**src/rtl/core_seq_if.sv**
```systemverilog
// Handshake/strobe bundle between core_sequencer and the rest of the RV32I core.
// SEQ_PERF_CNT_EN adds the cycle_cnt / instret_cnt performance counters.
interface core_seq_if;
   logic [6:0] opcode;
   logic       branch_taken;
   logic       imem_req;
   logic       imem_ack;
   logic       dmem_req;
   logic       dmem_we;
   logic       dmem_ack;
   logic       ir_we;
   logic       rf_we;
   logic       pc_we;
   logic [1:0] pc_sel;
   logic       retire;
   logic       illegal;
   logic       bus_err;
   logic [2:0] state_o;
`ifdef SEQ_PERF_CNT_EN
   logic [31:0] cycle_cnt;
   logic [31:0] instret_cnt;
`endif

   modport master (
      input  opcode, branch_taken, imem_ack, dmem_ack,
      output imem_req, dmem_req, dmem_we, ir_we, rf_we, pc_we, pc_sel,
             retire, illegal, bus_err, state_o
`ifdef SEQ_PERF_CNT_EN
      , output cycle_cnt, instret_cnt
`endif
   );

   modport slave (
      output opcode, branch_taken, imem_ack, dmem_ack,
      input  imem_req, dmem_req, dmem_we, ir_we, rf_we, pc_we, pc_sel,
             retire, illegal, bus_err, state_o
`ifdef SEQ_PERF_CNT_EN
      , input cycle_cnt, instret_cnt
`endif
   );
endinterface

```
**src/rtl/core_sequencer.sv**
```systemverilog
// Multi-cycle FETCH/DECODE/EXEC/MEM/WB control FSM for the RV32I core.
// Optional SEQ_PERF_CNT_EN adds cycle and retired-instruction counters.
module core_sequencer #(
   parameter int unsigned TIMEOUT = 255
) (
   input  logic       clk,
   input  logic       rst_n,
   core_seq_if.master bus
);
   typedef enum logic [2:0] {
      IDLE = 3'd0, FETCH = 3'd1, DECODE = 3'd2, EXEC = 3'd3,
      MEM = 3'd4, WB = 3'd5, TRAP = 3'd6
   } state_t;

   localparam logic [6:0] OP_LUI    = 7'b0110111;
   localparam logic [6:0] OP_AUIPC  = 7'b0010111;
   localparam logic [6:0] OP_JAL    = 7'b1101111;
   localparam logic [6:0] OP_JALR   = 7'b1100111;
   localparam logic [6:0] OP_BRANCH = 7'b1100011;
   localparam logic [6:0] OP_LOAD   = 7'b0000011;
   localparam logic [6:0] OP_STORE  = 7'b0100011;
   localparam logic [6:0] OP_IMM    = 7'b0010011;
   localparam logic [6:0] OP_OP     = 7'b0110011;
   localparam logic [6:0] OP_MISC   = 7'b0001111;

   localparam int unsigned CW = (TIMEOUT < 2) ? 1 : $clog2(TIMEOUT + 1);

   state_t        state_q, state_d;
   logic [CW-1:0] cnt_q, cnt_d;
   logic [6:0]    opc_q, opc_d;
   logic          illegal_q, illegal_d;
   logic          bus_err_q, bus_err_d;

   logic       imem_req, dmem_req, dmem_we, ir_we, rf_we, pc_we, retire;
   logic [1:0] pc_sel;
   logic       limit_hit;

   function automatic logic supported(input logic [6:0] op);
      case (op)
         OP_LUI, OP_AUIPC, OP_JAL, OP_JALR, OP_BRANCH, OP_LOAD,
         OP_STORE, OP_IMM, OP_OP, OP_MISC: supported = 1'b1;
         default:                          supported = 1'b0;
      endcase
   endfunction

   function automatic logic writes_rd(input logic [6:0] op);
      case (op)
         OP_LUI, OP_AUIPC, OP_JAL, OP_JALR, OP_LOAD, OP_IMM, OP_OP: writes_rd = 1'b1;
         default:                                                   writes_rd = 1'b0;
      endcase
   endfunction

   // cnt_q counts completed wait cycles; this cycle would be number TIMEOUT
   assign limit_hit = (TIMEOUT != 0) && (32'(cnt_q) == TIMEOUT - 1);

   always_ff @(posedge clk or negedge rst_n) begin
      if (!rst_n) begin
         state_q   <= IDLE;
         cnt_q     <= '0;
         opc_q     <= '0;
         illegal_q <= 1'b0;
         bus_err_q <= 1'b0;
      end else begin
         state_q   <= state_d;
         cnt_q     <= cnt_d;
         opc_q     <= opc_d;
         illegal_q <= illegal_d;
         bus_err_q <= bus_err_d;
      end
   end

   always_comb begin
      state_d   = state_q;
      cnt_d     = '0;
      opc_d     = opc_q;
      illegal_d = illegal_q;
      bus_err_d = bus_err_q;
      imem_req  = 1'b0;
      dmem_req  = 1'b0;
      dmem_we   = 1'b0;
      ir_we     = 1'b0;
      rf_we     = 1'b0;
      pc_we     = 1'b0;
      pc_sel    = 2'b00;
      retire    = 1'b0;
      case (state_q)
         IDLE: state_d = FETCH;
         FETCH: begin
            imem_req = 1'b1;
            if (bus.imem_ack) begin
               ir_we   = 1'b1;
               state_d = DECODE;
            end else if (limit_hit) begin
               state_d   = TRAP;
               bus_err_d = 1'b1;
            end else begin
               cnt_d = cnt_q + CW'(1);
            end
         end
         DECODE: begin
            opc_d = bus.opcode;
            if (supported(bus.opcode)) begin
               state_d = EXEC;
            end else begin
               state_d   = TRAP;
               illegal_d = 1'b1;
            end
         end
         EXEC: state_d = (opc_q == OP_LOAD || opc_q == OP_STORE) ? MEM : WB;
         MEM: begin
            dmem_req = 1'b1;
            dmem_we  = (opc_q == OP_STORE);
            if (bus.dmem_ack) begin
               state_d = WB;
            end else if (limit_hit) begin
               state_d   = TRAP;
               bus_err_d = 1'b1;
            end else begin
               cnt_d = cnt_q + CW'(1);
            end
         end
         WB: begin
            retire  = 1'b1;
            pc_we   = 1'b1;
            rf_we   = writes_rd(opc_q);
            if (opc_q == OP_JAL || (opc_q == OP_BRANCH && bus.branch_taken))
               pc_sel = 2'b01;
            else if (opc_q == OP_JALR)
               pc_sel = 2'b10;
            state_d = FETCH;
         end
         TRAP:    state_d = TRAP;
         default: state_d = IDLE;
      endcase
   end

   assign bus.imem_req = imem_req;
   assign bus.dmem_req = dmem_req;
   assign bus.dmem_we  = dmem_we;
   assign bus.ir_we    = ir_we;
   assign bus.rf_we    = rf_we;
   assign bus.pc_we    = pc_we;
   assign bus.pc_sel   = pc_sel;
   assign bus.retire   = retire;
   assign bus.illegal  = illegal_q;
   assign bus.bus_err  = bus_err_q;
   assign bus.state_o  = state_q;

`ifdef SEQ_PERF_CNT_EN
   logic [31:0] cycle_q, instret_q;

   always_ff @(posedge clk or negedge rst_n) begin
      if (!rst_n) begin
         cycle_q   <= '0;
         instret_q <= '0;
      end else begin
         if (state_q != IDLE && state_q != TRAP) cycle_q <= cycle_q + 32'd1;
         if (retire)                            instret_q <= instret_q + 32'd1;
      end
   end

   assign bus.cycle_cnt   = cycle_q;
   assign bus.instret_cnt = instret_q;
`endif
endmodule

```
**src/flat_wrapper.sv**
```systemverilog
// flat-port wrapper written by rule: the top's interface ports become plain ports
module core_sequencer_flat 
#(
   parameter int unsigned TIMEOUT = 255
)
  (clk, rst_n, bus_opcode, bus_branch_taken, bus_imem_ack, bus_dmem_ack, bus_imem_req, bus_dmem_req, bus_dmem_we, bus_ir_we, bus_rf_we, bus_pc_we, bus_pc_sel, bus_retire, bus_illegal, bus_bus_err, bus_state_o);
  core_seq_if bus_i ();
  input  logic clk;
  input  logic rst_n;
  input wire logic [$bits(bus_i.opcode)-1:0] bus_opcode;
  input wire logic [$bits(bus_i.branch_taken)-1:0] bus_branch_taken;
  input wire logic [$bits(bus_i.imem_ack)-1:0] bus_imem_ack;
  input wire logic [$bits(bus_i.dmem_ack)-1:0] bus_dmem_ack;
  output wire logic [$bits(bus_i.imem_req)-1:0] bus_imem_req;
  output wire logic [$bits(bus_i.dmem_req)-1:0] bus_dmem_req;
  output wire logic [$bits(bus_i.dmem_we)-1:0] bus_dmem_we;
  output wire logic [$bits(bus_i.ir_we)-1:0] bus_ir_we;
  output wire logic [$bits(bus_i.rf_we)-1:0] bus_rf_we;
  output wire logic [$bits(bus_i.pc_we)-1:0] bus_pc_we;
  output wire logic [$bits(bus_i.pc_sel)-1:0] bus_pc_sel;
  output wire logic [$bits(bus_i.retire)-1:0] bus_retire;
  output wire logic [$bits(bus_i.illegal)-1:0] bus_illegal;
  output wire logic [$bits(bus_i.bus_err)-1:0] bus_bus_err;
  output wire logic [$bits(bus_i.state_o)-1:0] bus_state_o;
  assign bus_i.opcode = bus_opcode;
  assign bus_i.branch_taken = bus_branch_taken;
  assign bus_i.imem_ack = bus_imem_ack;
  assign bus_i.dmem_ack = bus_dmem_ack;
  assign bus_imem_req = bus_i.imem_req;
  assign bus_dmem_req = bus_i.dmem_req;
  assign bus_dmem_we = bus_i.dmem_we;
  assign bus_ir_we = bus_i.ir_we;
  assign bus_rf_we = bus_i.rf_we;
  assign bus_pc_we = bus_i.pc_we;
  assign bus_pc_sel = bus_i.pc_sel;
  assign bus_retire = bus_i.retire;
  assign bus_illegal = bus_i.illegal;
  assign bus_bus_err = bus_i.bus_err;
  assign bus_state_o = bus_i.state_o;
  core_sequencer #(.TIMEOUT(TIMEOUT)) u_core (.clk(clk), .rst_n(rst_n), .bus(bus_i));
endmodule
```
**config.mk**
```make
export PLATFORM = asap7
export DESIGN_NAME = core_sequencer_flat
export DESIGN_NICKNAME = d
export VERILOG_FILES = /design/src/rtl/core_seq_if.sv /design/src/rtl/core_sequencer.sv /design/src/flat_wrapper.sv
export SDC_FILE = /design/constraint.sdc
export NUM_CORES = 1
export LEC_CHECK = 0
export BUFFER_PORTS_ARGS = -buffer_cell BUFx4_ASAP7_75t_R
export CAP_MARGIN = 0
export CORE_ASPECT_RATIO = 0.75
export CORE_MARGIN = 1
export CORE_UTILIZATION = 59
export CORNER = TC
export CTS_CLUSTER_SIZE = 24
export DETAILED_ROUTE_END_ITERATION = 10
export PLACE_DENSITY = 0.89
export SYNTH_ARGS = -nofsm -noshare
export SYNTH_HDL_FRONTEND = slang
export SYNTH_SLANG_ARGS = --single-unit
```
**constraint.sdc**
```tcl
# times in ps, capacitances in fF
create_clock -name clk -period 490 [get_ports clk]
set_clock_uncertainty 20 [all_clocks]
set_input_delay 98 -clock clk [delete_from_list [all_inputs] [get_ports clk]]
set_output_delay 98 -clock clk [all_outputs]
set_load 1 [all_outputs]
```
**asap7_excerpts/config.mk**
```make
# Excerpt of asap7/config.mk
# A value set with ?= is a default, which the design's own settings replace.
export DONT_USE_CELLS          = *x1p*_ASAP7* *xp*_ASAP7*
export DONT_USE_CELLS          += SDF* ICG*
export IO_PLACER_H             ?= M4
export IO_PLACER_V             ?= M5
export MIN_ROUTING_LAYER       ?= M2
export MIN_CLK_ROUTING_LAYER   ?= M4
export MAX_ROUTING_LAYER       ?= M7
```
**asap7_excerpts/tech.lef**
```lef
# Excerpt of asap7/lef/asap7_tech_1x_201209.lef
LAYER M2
  TYPE ROUTING ;
  DIRECTION HORIZONTAL ;
  WIDTH 0.018 ;
  PITCH 0.045 0.036 ;
END M2
LAYER M3
  TYPE ROUTING ;
  DIRECTION VERTICAL ;
  PITCH 0.036 ;
  WIDTH 0.018 ;
END M3
LAYER M4
  TYPE ROUTING ;
  DIRECTION HORIZONTAL ;
  PITCH 0.048 ;
  WIDTH 0.024 ;
END M4
LAYER M5
  TYPE ROUTING ;
  DIRECTION VERTICAL ;
  PITCH 0.048 ;
  WIDTH 0.024 ;
END M5
LAYER M6
  TYPE ROUTING ;
  DIRECTION HORIZONTAL ;
  PITCH 0.064 ;
  WIDTH 0.032 ;
END M6
LAYER M7
  TYPE ROUTING ;
  DIRECTION VERTICAL ;
  PITCH 0.064 ;
  WIDTH 0.032 ;
  TYPE ROUTING ;
  DIRECTION VERTICAL ;
END M7
# Excerpt of asap7/lef/asap7sc7p5t_28_R_1x_220121a.lef
SITE asap7sc7p5t
  CLASS CORE ;
  SIZE 0.054 BY 0.270 ;
END asap7sc7p5t
```
**asap7_excerpts/setRC.tcl**
```tcl
# Excerpt of asap7/setRC.tcl
# Resistance in kohm and capacitance in fF, per um of wire. Final timing uses extracted values instead.
set_layer_rc -layer M2 -resistance 4.62311E-02 -capacitance 1.84542E-01
set_layer_rc -layer M3 -resistance 3.63251E-02 -capacitance 1.53955E-01
set_layer_rc -layer M4 -resistance 2.03083E-02 -capacitance 1.89434E-01
set_layer_rc -layer M5 -resistance 1.93005E-02 -capacitance 1.71593E-01
set_layer_rc -layer M6 -resistance 1.18619E-02 -capacitance 1.76146E-01
set_layer_rc -layer M7 -resistance 1.25311E-02 -capacitance 1.47030E-01
set_wire_rc -signal -resistance 3.23151E-02 -capacitance 1.73323E-01
set_wire_rc -clock -resistance 5.13971E-02 -capacitance 1.44549E-01
```
**asap7_excerpts/cells.lib**
```liberty
/* An excerpt, not the whole library; the values are those that the flow read. It holds, for a
   selection of cell families, the type with the most total area after synthesis of run 1. It also
   covers part of the worst setup path after synthesis of run 1. Some of that path's arcs have their
   delay table, with only the index points near the path's slews and loads. All files have the units
   and conditions of the first. Other cells, attributes and tables are omitted. */
/* asap7/lib/NLDM/asap7sc7p5t_AO_RVT_TT_nldm_211120.lib.gz */
library (asap7sc7p5t_AO_RVT_TT_nldm_211120) {
  delay_model : table_lookup;
  capacitive_load_unit (1,ff);
  leakage_power_unit : "1pW";
  time_unit : "1ps";
  voltage_unit : "1V";
  input_threshold_pct_fall : 50;
  input_threshold_pct_rise : 50;
  nom_temperature : 25;
  nom_voltage : 0.7;
  output_threshold_pct_fall : 50;
  output_threshold_pct_rise : 50;
  slew_lower_threshold_pct_fall : 10;
  slew_lower_threshold_pct_rise : 10;
  slew_upper_threshold_pct_fall : 90;
  slew_upper_threshold_pct_rise : 90;
  operating_conditions (PVT_0P7V_25C) {
    process : 1;
    temperature : 25;
    voltage : 0.7;
  }
  cell (AO21x1_ASAP7_75t_R) {
    area : 0.08748;
    leakage_power () {
      value : 121.333;
    }
    pin (Y) {
      direction : output;
      function : "(A1 * A2) + (B)";
    }
    pin (A1) {
      direction : input;
      capacitance : 0.556025;
    }
    pin (A2) {
      direction : input;
      capacitance : 0.57002;
    }
    pin (B) {
      direction : input;
      capacitance : 0.570737;
    }
  }
}
/* asap7/lib/NLDM/asap7sc7p5t_INVBUF_RVT_TT_nldm_220122.lib.gz */
library (asap7sc7p5t_INVBUF_RVT_TT_nldm_211120) {
  lu_table_template (delay_template_7x7_x1) {
    variable_1 : input_net_transition;
    variable_2 : total_output_net_capacitance;
  }
  cell (BUFx2_ASAP7_75t_R) {
    area : 0.0729;
    pin (Y) {
      direction : output;
      function : "A";
      timing () {
        related_pin : "A";
        timing_sense : positive_unate;
        timing_type : combinational;
        cell_rise (delay_template_7x7_x1) {
          index_1 ("10, 20, 40");
          index_2 ("2.88, 5.76");
          values ( \
            "22.2233, 28.3809", \
            "25.515, 31.5351", \
            "31.04, 37.1229" \
          );
        }
      }
    }
    pin (A) {
      direction : input;
      capacitance : 0.534279;
    }
  }
  cell (INVx2_ASAP7_75t_R) {
    area : 0.05832;
    pin (Y) {
      direction : output;
      function : "!A";
      timing () {
        related_pin : "A";
        timing_sense : negative_unate;
        timing_type : combinational;
        cell_fall (delay_template_7x7_x1) {
          index_1 ("10, 20, 40, 80");
          index_2 ("1.44, 2.88, 5.76, 11.52");
          values ( \
            "7.30973, 9.83937, 14.5092, 23.8839", \
            "9.59509, 12.9774, 18.1067, 27.4291", \
            "12.5998, 17.2747, 24.2315, 34.7631", \
            "16.4394, 22.9061, 32.6405, 46.77" \
          );
        }
      }
    }
    pin (A) {
      direction : input;
      capacitance : 1.19281;
    }
  }
}
/* asap7/lib/NLDM/asap7sc7p5t_SEQ_RVT_TT_nldm_220123.lib */
library (asap7sc7p5t_SEQ_RVT_TT_nldm_220123) {
  lu_table_template (delay_template_7x7) {
    variable_1 : input_net_transition;
    variable_2 : total_output_net_capacitance;
  }
  cell (DFFASRHQNx1_ASAP7_75t_R) {
    area : 0.37908;
    leakage_power () {
      value : 288.555;
    }
    pin (QN) {
      direction : output;
      function : "IQN";
      timing () {
        related_pin : "CLK";
        timing_sense : non_unate;
        timing_type : rising_edge;
        cell_rise (delay_template_7x7) {
          index_1 ("5, 10");
          index_2 ("0.72, 1.44");
          values ( \
            "51.286, 56.4726", \
            "53.0107, 58.1956" \
          );
        }
      }
    }
    pin (CLK) {
      direction : input;
      capacitance : 0.462899;
    }
    pin (D) {
      direction : input;
      capacitance : 0.561679;
    }
    pin (RESETN) {
      direction : input;
      capacitance : 0.73979;
    }
    pin (SETN) {
      direction : input;
      capacitance : 1.07945;
    }
    ff (IQN,IQNN) {
      clear : "!SETN";
      clocked_on : "CLK";
      next_state : "!D";
      preset : "!RESETN";
    }
  }
}
/* asap7/lib/NLDM/asap7sc7p5t_SIMPLE_RVT_TT_nldm_211120.lib.gz */
library (asap7sc7p5t_SIMPLE_RVT_TT_nldm_211120) {
  lu_table_template (delay_template_7x7_x1) {
    variable_1 : input_net_transition;
    variable_2 : total_output_net_capacitance;
  }
  cell (AND3x1_ASAP7_75t_R) {
    area : 0.08748;
    leakage_power () {
      value : 100.76;
    }
    pin (Y) {
      direction : output;
      function : "(A * B * C)";
      timing () {
        related_pin : "B";
        timing_sense : positive_unate;
        timing_type : combinational;
        cell_rise (delay_template_7x7_x1) {
          index_1 ("20, 40, 80");
          index_2 ("0.72, 1.44, 2.88");
          values ( \
            "26.3619, 30.0796, 36.5231", \
            "30.2558, 34.1009, 40.6426", \
            "36.0929, 39.9638, 46.6283" \
          );
        }
      }
    }
    pin (A) {
      direction : input;
      capacitance : 0.589755;
    }
    pin (B) {
      direction : input;
      capacitance : 0.553015;
    }
    pin (C) {
      direction : input;
      capacitance : 0.55229;
    }
  }
  cell (NOR2x1_ASAP7_75t_R) {
    area : 0.08748;
    leakage_power () {
      value : 82.0628;
    }
    pin (Y) {
      direction : output;
      function : "(!A * !B)";
    }
    pin (A) {
      direction : input;
      capacitance : 1.00136;
    }
    pin (B) {
      direction : input;
      capacitance : 1.01718;
    }
  }
}
```
## Word level (Yosys, flattened, before mapping)

Index checks and enable logic that the tools add are counted.

| cells by class | value |
|---|---|
| mux-type cells | 27 |
| reductions and logical operators | 10 |
| bitwise gates (word level) | 1 |
| eq/ne operators | 28 |
| add/sub/neg operators | 1 |

Operators by type and width:

| operator | count |
|---|---|
| 7-bit by 6-bit == test with 1-bit output (second input constant) | 6 |
| 7-bit == test (second input constant) | 6 |
| 7-bit by 5-bit == test with 1-bit output (second input constant) | 4 |
| 8-bit two-way mux | 3 |
| 3-bit one-hot mux with 6 select lines | 1 |
| 8-bit one-hot mux with 2 select lines | 1 |
| 7-bit by 2-bit == test with 1-bit output (second input constant) | 2 |
| 1-bit two-way mux | 14 |
| 3-bit two-way mux | 4 |
| 10-bit OR reduction | 1 |
| 3-bit == test (second input constant) | 3 |
| 8-bit by 1-bit adder with 8-bit output (second input constant) | 1 |
| 8-bit == test (second input constant) | 1 |
| 7-bit by 4-bit == test with 1-bit output (second input constant) | 1 |
| 7-bit OR reduction | 1 |
| 3-bit by 2-bit == test with 1-bit output (second input constant) | 2 |
| 2-bit two-way mux | 3 |
| 2-bit != test (second input constant) | 2 |
| 3-bit by 1-bit == test with 1-bit output (second input constant) | 1 |
| 3-bit zero test | 1 |
| 3-bit AND reduction | 1 |
| 1-bit logical OR | 2 |
| 1-bit one-hot mux with 2 select lines | 1 |
| 2-bit AND reduction | 1 |
| 4 further kinds | 4 |

| word-level totals | value |
|---|---|
| output and inout bits | 14 |
| bits in registers | 20 |
| bits of input ports | 12 |

## Longest topological paths before layout

Gate-level depths: netlist of run 1.

| depth | value |
|---|---|
| depth after elaboration | 6 |
| gate-level depth with buffers | 6 |

## Worst setup path after synthesis of run 1

OpenSTA, ideal clock, no wires.

| timing | value |
|---|---|
| kind | register -> output |
| from | register u_core.state_q[1], in the netlist u_core.bus.state_o[1] |
| to | output port bus_pc_sel[1] |
| slack | 189.6 ps |
| cell stages (with the launch flop) | 6 |
| buffers on the path | 1 |
| arrival time | 182.4 ps |
| required time | 372.0 ps |
| cell sequence | DFFASRHQNx1 BUFx2 INVx2 OR3x1 NOR3x1 AND3x1 |

| between the ends | value |
|---|---|
| cells in the longest elaborated chain, start to end | 2 |

Ends and longest elaborated chain:

| what | line | text |
|---|---|---|
| from (decl) | core_sequencer.sv:28 | `state_t state_q, state_d;` |
| from (signal assigned) | core_sequencer.sv:64 | `state_q <= state_d;` |
| 3-bit == test | core_sequencer.sv:86 | `case (state_q)` |
| 2-bit two-way mux | core_sequencer.sv:86 |  |
| to (decl) | flat_wrapper.sv:20 | `output wire logic [$bits(bus_i.pc_sel)-1:0] bus_pc_sel;` |

Every way passes these cells.

## Worst setup path after layout of run 1

| timing | value |
|---|---|
| from | register u_core.state_q[1], in the netlist u_core.bus.state_o[1] |
| to | output port bus_pc_sel[0] |

Same word-level chain as after synthesis.

## The excerpt's cells in the synthesized netlist of run 1

Cells by type:

| cell type | count | area (um^2) |
|---|---|---|
| DFFASRHQNx1 | 20 | 7.582 |
| AND3x1 | 12 | 1.050 |
| AO21x1 | 11 | 0.962 |
| NOR2x1 | 11 | 0.962 |
| BUFx2 | 5 | 0.364 |
| INVx2 | 2 | 0.117 |
| other types (20) | 61 | 5.599 |
| total | 122 | 16.636 |

## Worst setup path after synthesis of run 1, arc by arc

OpenSTA, ideal clock, no wires.

| start of the path | value |
|---|---|
| kind | register -> output |
| clock arrival at the launching flip-flop | 0.0 ps |

Arcs:

| cell type | arc | edge in and out | input slew (ps) | load (fF) | arc delay (ps) |
|---|---|---|---|---|---|
| DFFASRHQNx1 | CLK to QN | rise to rise | 0.0 | 0.53 | 48.2 |
| BUFx2 | A to Y | rise to rise | 17.2 | 5.11 | 29.3 |
| INVx2 | A to Y | rise to fall | 26.2 | 3.75 | 16.0 |
| OR3x1 | B to Y | fall to fall | 18.2 | 1.85 | 35.8 |
| NOR3x1 | C to Y | fall to rise | 19.6 | 2.37 | 22.5 |
| AND3x1 | B to Y | rise to rise | 34.1 | 1.00 | 30.6 |

| end of the path | value |
|---|---|
| arrival time | 182.4 ps |
| required time | 372.0 ps |
| slack | 189.6 ps |

==> results.txt, run 1 <==
----------------------------------------------------
[Floorplan]
  Core box area ... 26.4 sq um
  Vertical die dimension ... 6.60 microns
  Starting density of the core ... 63.1%
  Top Ports ... 26
  Row count ... 16
  Width of the die ... 8.13 microns
  Total die area ... 53.6 sq um

[Synth]
  Yosys reg bits ... 20
  Synthesized area ... 16.6 sq um
  Synthesized area divided by synthesized cell count ... 0.136 sq um
  Mapped Cells ... 122
  Number of warning messages in the yosys log ... 1
  Fraction of the yosys area taken by sequential cells ... 45.6%
  Number of distinct library cell variants in the gate-level netlist after synthesis ... 26

[Routing]
  Via Count ... 1256
  M4 Wirelength ... 42 microns
  Number of iterations in the first detailed-routing pass ... 3
  Max layer used ... M5
  Wire length per cell after detailed routing ... 1.57 microns
  WL final ... 307 microns
  Antenna-violating nets left ... 0
  Violation count after the first detailed-route iteration ... 38
  Detailed-routing wirelength on M2 ... 109 microns
  Vias/cell ... 6.41
  DRC viols ... 0
  M3 Routed Length ... 140 microns

[Timing]
  Setup violations, final ... 0
  Max_slew headroom ... 61.0%
  Sum of negative setup slack ... 0 ps
  Worst hold slack after final layout ... 28.4 ps
  Max Fclk ... 2.51 GHz
  Final-report hold violation count ... 0
  Transition time at the pin with the least slew margin ... 125 ps
  Post-route fraction of the period consumed by the critical path ... 81.3%
  Count of pins over their slew limit ... 0
  Unrepaired setup endpoints after global routing ... no
  Post-layout minimum cycle time ... 399 ps

[Layout]
  Ant. Diodes ... 0
  Fill cell total of the finished layout ... 138
  Area of the multi-input gates ... 7.96 sq um
  Synthesis-to-finish area growth ... 25.0%
  # nets final ... 177
  Most frequent standard cell in the layout excluding fill and tap cells ... BUFx4
  Final instance area ... 20.8 sq um
  Highest-count cells in the layout ignoring fill and taps ... 25 x BUFx4, 20 x DFFASRHQNx1, 20 x TIEHIx1
  Layout cell share with drive strength beyond 1 ... 28.0%
  Reg area ... 7.58 sq um

[Place]
  Hpwl dp ... 242 microns
  Number of buffer cells added on primary ports ... 25
  Weighted congestion at the end of routability-driven global placement ... 0.477
  Cell area reported after detailed placement ... 20.5 sq um

[CTS]
  CTS tree ... done
  Post-CTS setup buffers ... 0
  Number of instances resized during post-cts repair ... 0
  CTS H-tree lvls ... 1
  Buffer levels on the longest clock path ... 2
  Root Buffer ... BUFx2
  Clock input transition at the sequential cells of the worst setup and hold paths ... 37 ps
  CTS buffer count ... 3
  Insertion delay to the later sink of the worst-skew pair ... 48 ps
  Number of buffers added to fix hold violations after cts ... 0
  Number of clock sinks ... 20

[Setup path]
  Arrival time worst endpoint ... 281 ps
  Worst path required time ... 372 ps
  Setup Crit Path Kind ... reg -> out
  Sort of element at the end of the critical path ... primary output
  Type of origin of the critical path ... register
  Maximum fanout along the worst path ... 7

[Global route]
  Wire length of the first global-routing pass ... 517 microns
  Global Route Usage Sum ... 7.76%
  Largest net degree at the start of global routing ... 21
  Vias in the first global route ... 1185
  Remaining global-route overflow ... 0

[Job]
  Max Cap Violations ... 0

[Pwr]
  Power density of the placed cells ... 2810 mW/mm^2
  Worst IR drop on VDD ... 0.00112 V
  Leakage power ... 17.2 nW

[Run status]
  Run status ... complete, no violations

[Min path]
  Path class of the lowest-slack min-delay path ... in -> async

----------------------------------------------------
cell type report:
class / instances / share of cell area, %
inverter: 13 / 2.88
multi-input combinational: 82 / 38.3
timing repair buffer: 25 / 12.3
clock buffer: 3 / 1.05
sequential: 20 / 36.5
tap: 32 / 4.49
clock inverter: 1 / 0.351
tie: 20 / 4.21
stage by stage:
step	setup WS [ps]	power, mW	cells	util (%)
2_1_floorplan	190	0.0323	141	-
3_3_place_gp	160	0.0363	192	77.8
3_5_place_dp	152	0.0364	192	77.8
4_1_cts	92.9	0.0585	196	78.9
5_1_grt	80.9	0.0606	196	78.9
6_report	91.4	0.0584	196	78.9
final timing paths:
check | startpoint | to | slack [ps] | cells past startpoint
setup / recovery | u_core.bus.state_o[1]$_DFF_PN0_ | bus_pc_sel[0] | 91 | 6
hold / removal | rst_n | u_core.opc_q[6]$_DFFE_PN0P_ | 28 | 1
setup reg to reg | u_core.cnt_q[3]$_DFF_PN0_ | u_core.bus.state_o[2]$_DFF_PN0_ | 188 | 5
hold reg to reg | u_core.bus.bus_err$_DFFE_PN0P_ | u_core.bus.bus_err$_DFFE_PN0P_ | 35 | 1
max in group asynchronous | rst_n | u_core.cnt_q[2]$_DFF_PN0_ | 402 | 1
min in group clk | u_core.bus.bus_err$_DFFE_PN0P_ | u_core.bus.bus_err$_DFFE_PN0P_ | 35 | 1
kinds of logic (layout without fill, tap and decap cells):
family | count (synthesis) | after routing | synth area share [%]
and+or+nand+nor | 55 | 55 | 30.0
AOI/OAI and AO/OA | 25 | 25 | 16.0
DFF | 20 | 20 | 45.6
buffers and inverters | 19 | 42 | 6.31
xor gates and xnor gates | 2 | 2 | 1.93
other | 1 | 20 | 0.263
layer usage:
metal	global-route usage (%)	vias to the layer above
M1	-	477
M2	17.9	659
M3	14.1	102
M4	3.00	18
M5	3.31	0
M6	0	0
M7	0	-
report_power, final:
part	internal (mW)	switching, mW
registers	0.0286	0
logic	0.00284	0.00382
clock network	0.00722	0.0159
state kept, by name, summed over array words and instances (netlist names):
name	cells
u_core.bus.bus_err	1
u_core.bus.illegal	1
u_core.bus.state_o	3
u_core.cnt_q	8
u_core.opc_q	7
critical path, cell delays in order, from the launching register on:
cell	delay [ps]
DFFASRHQNx1	89
INVx2	25
OR3x1	39
NOR3x1	24
OAI21x1	18
NOR2x1	12
BUFx4	24
synthesized netlist by cell type (all sizes together):
cell type  instances  area share [%]
OR3               11             5.8
OA211              2             1.4
OA21               2             1.2
OR4                2             1.2
NOR2              11             5.8
TIEHI              1            0.26
NOR3               1            0.96
OR5                1            0.70
XOR2               2             1.9
INV               13             3.6
NAND2              6             3.2
AND3              13             6.9
AO221              1            0.88
OR2                2             1.1
DFFASRHQN         20              46
AND2               6             3.2
AND4               2             1.2
AOI211             1             1.1
AO32               1            0.70
AO21              11             5.8
BUF                6             2.7
OAI21              6             4.2
AOI21              1            0.70
Note: power is estimated with default switching activity, not from simulation.
==> inputs of run 2 (changes only) <==
Settings changed: CORE_UTILIZATION 59 to 49, PLACE_DENSITY 0.89 to 0.79.
Clock period 490 ps to 350 ps, I/O delays scaled along.
==> run 2 against run 1 <==
  * Flip-flop and latch count stayed put
  * Setup slack worse by 81 ps
  * Count of clock-buffer cells in the layout stayed put
==> results.txt, run 2 (same netlist as run 1, synthesis figures left out) <==
----------------------------------------------------
[Global route]
  Global Route M4 Usage ... 2.65%
  M2 Usage GRT ... 15.0%
  Vias in the first global route ... 1228
  Remaining global-route overflow ... 0
  Global routing usage on M3 ... 13.1%
  Largest net degree at the start of global routing ... 21
  Wire length of the first global-routing pass ... 547 microns
  Highest-utilization routing layer at the global route stage ... M2
  Global Route Usage Sum ... 6.87%

[CTS]
  Root Buffer ... BUFx2
  Number of clock sinks ... 20
  Buffer levels on the longest clock path ... 2
  Number of buffers added to fix hold violations after cts ... 0
  Clock input transition at the sequential cells of the worst setup and hold paths ... 32 ps
  CTS H-tree lvls ... 1
  CTS buffer count ... 3
  Insertion delay to the later sink of the worst-skew pair ... 45 ps
  CTS tree ... done

[Routing]
  Vias/cell ... 6.34
  WL final ... 323 microns
  Violation count after the first detailed-route iteration ... 60
  Antenna-violating nets left ... 0
  Wire length per cell after detailed routing ... 1.59 microns
  DRC viols ... 0
  Via Count ... 1288
  Number of iterations in the first detailed-routing pass ... 3

[Layout]
  Register containing the most flip-flops in the final layout ... u_core.cnt_q
  Final instance area ... 21.2 sq um
  Ant. Diodes ... 0
  Fill cell total of the finished layout ... 191
  Most frequent standard cell in the layout excluding fill and tap cells ... BUFx4
  # nets final ... 181
  Flip-flop count of the largest register, all copies and words added ... 8
  Layout cell share with drive strength beyond 1 ... 29.3%
  Highest-count cells in the layout ignoring fill and taps ... 25 x BUFx4, 20 x DFFASRHQNx1, 20 x TIEHIx1
  Synthesis-to-finish area growth ... 27.3%

[Setup path]
  Sort of element at the end of the critical path ... primary output
  R2R cell count ... 5
  Arrival time worst endpoint ... 250 ps
  Setup Crit Path Kind ... reg -> out
  Worst path required time ... 260 ps
  R2R setup slack ... 51 ps
  CP max stage delay ... 85 ps
  Worst path top cell family by delay ... simple AND/OR/NAND/NOR gates
  Maximum fanout along the worst path ... 6
  Buffers plus inverters on the worst setup path ... 2
  Worst-path cell chain ... AND4x1 -> INVx1 -> OR3x1 -> NOR2x1 -> BUFx4
  Crit-path slowest cell ... DFFASRHQNx1
  Worst flop-to-flop path endpoint ... u_core.bus.state_o[2]$_DFF_PN0_
  Type of origin of the critical path ... register
  R2r startpoint ... u_core.cnt_q[3]$_DFF_PN0_

[Run status]
  Run status ... complete, no violations

[Floorplan]
  Width of the die ... 8.73 microns
  Total die area ... 61.5 sq um
  Core box area ... 32.5 sq um
  Row count ... 18
  Vertical die dimension ... 7.05 microns
  Starting density of the core ... 51.1%
  Top Ports ... 26

[Timing]
  Max Fclk ... 2.94 GHz
  Transition time at the pin with the least slew margin ... 125 ps
  Post-layout minimum cycle time ... 340 ps
  Sum of negative setup slack ... 0 ps
  Setup violations, final ... 0
  Max_slew headroom ... 60.9%
  Unrepaired setup endpoints after global routing ... no
  Final-report hold violation count ... 0
  Worst hold slack after final layout ... 3.91 ps
  Count of pins over their slew limit ... 0
  Post-route fraction of the period consumed by the critical path ... 97.0%

[Pwr]
  Part of the power in registers ... 51.8%
  Switching share of total power ... 31.5%
  Leakage power ... 17.9 nW
  Worst IR drop on VDD ... 0.00117 V
  Cell-internal power ... 53.1 uW
  Clock network power share ... 36.1%
  Logic gate share of total power ... 12.1%
  Power density of the placed cells ... 3660 mW/mm^2
  Reported net switching power ... 24.4 uW

[Min path]
  Path class of the lowest-slack min-delay path ... in -> async

[Job]
  Max Cap Violations ... 0

[Place]
  Hpwl dp ... 258 microns
  Cell area reported after detailed placement ... 20.8 sq um
  Weighted congestion at the end of routability-driven global placement ... 0.482
  Number of buffer cells added on primary ports ... 25

----------------------------------------------------
[run 2: routing by layer]
layer / routed length (microns) / vias up
M1: - / 484
M2: 120 / 694
M3: 151 / 93
M4: 35 / 17
M5: 15 / 0
M6: 0 / 0
M7: 0 / -
[run 2: per-stage QoR]
step           power [mW]  worst slack (ps)  utilization, %  cells
2_1_floorplan      0.0452              64.8               -    141
3_3_place_gp       0.0507              57.9            63.9    198
3_5_place_dp       0.0509              53.0            63.9    198
4_1_cts            0.0778              10.2            65.1    203
5_1_grt            0.0806              1.62            65.1    203
6_report           0.0775              10.4            65.1    203
[run 2: power groups by stage]
stage	combinational, mW	sequential (mW)	clock, mW
2_1_floorplan	0.00360	0.0416	0
3_3_place_gp	0.00912	0.0416	0
3_5_place_dp	0.00929	0.0416	0
4_1_cts	0.00931	0.0401	0.0284
6_report	0.00937	0.0401	0.0280
5_1_grt	0.00995	0.0401	0.0306
[run 2: layout make-up]
class,count,area [sq um],share of cell area (%)
tap,36,1.05,4.96
sequential,20,7.58,35.8
tie,20,0.875,4.13
timing repair buffer,29,2.90,13.7
inverter,13,0.598,2.82
multi-input combinational,82,7.96,37.6
clock buffer,3,0.219,1.03
[run 2: worst reg2reg max path: stages, from the launching register on]
cell and delay [ps]:
DFFASRHQNx1 76, OR3x1 46, OR5x1 69, OR3x1 36, AND3x1 19, AOI211x1 14
[run 2: timing repair]
| item | in CTS | in global routing |
|---|---|---|
| gates resized for setup | 0 | 0 |
| setup buffers | 2 | 0 |
| setup endpoints to repair | 2 | 0 |
[run 2: worst max path at each step]
| stage | startpoint | end | slack [ps] | depth (start not counted) |
|---|---|---|---|---|
| 2_1_floorplan | u_core.cnt_q[3]$_DFF_PN0_ | u_core.bus.state_o[2]$_DFF_PN0_ | 65 | 5 |
| 3_3_place_gp | u_core.bus.state_o[0]$_DFF_PN0_ | bus_pc_sel[1] | 58 | 4 |
| 3_5_place_dp | u_core.cnt_q[3]$_DFF_PN0_ | u_core.bus.state_o[2]$_DFF_PN0_ | 53 | 5 |
| 4_1_cts | u_core.opc_q[2]$_DFFE_PN0P_ | bus_dmem_we | 10 | 5 |
| 5_1_grt | u_core.bus.state_o[1]$_DFF_PN0_ | bus_pc_sel[0] | 2 | 6 |
| 6_report | u_core.opc_q[2]$_DFFE_PN0P_ | bus_dmem_we | 10 | 5 |
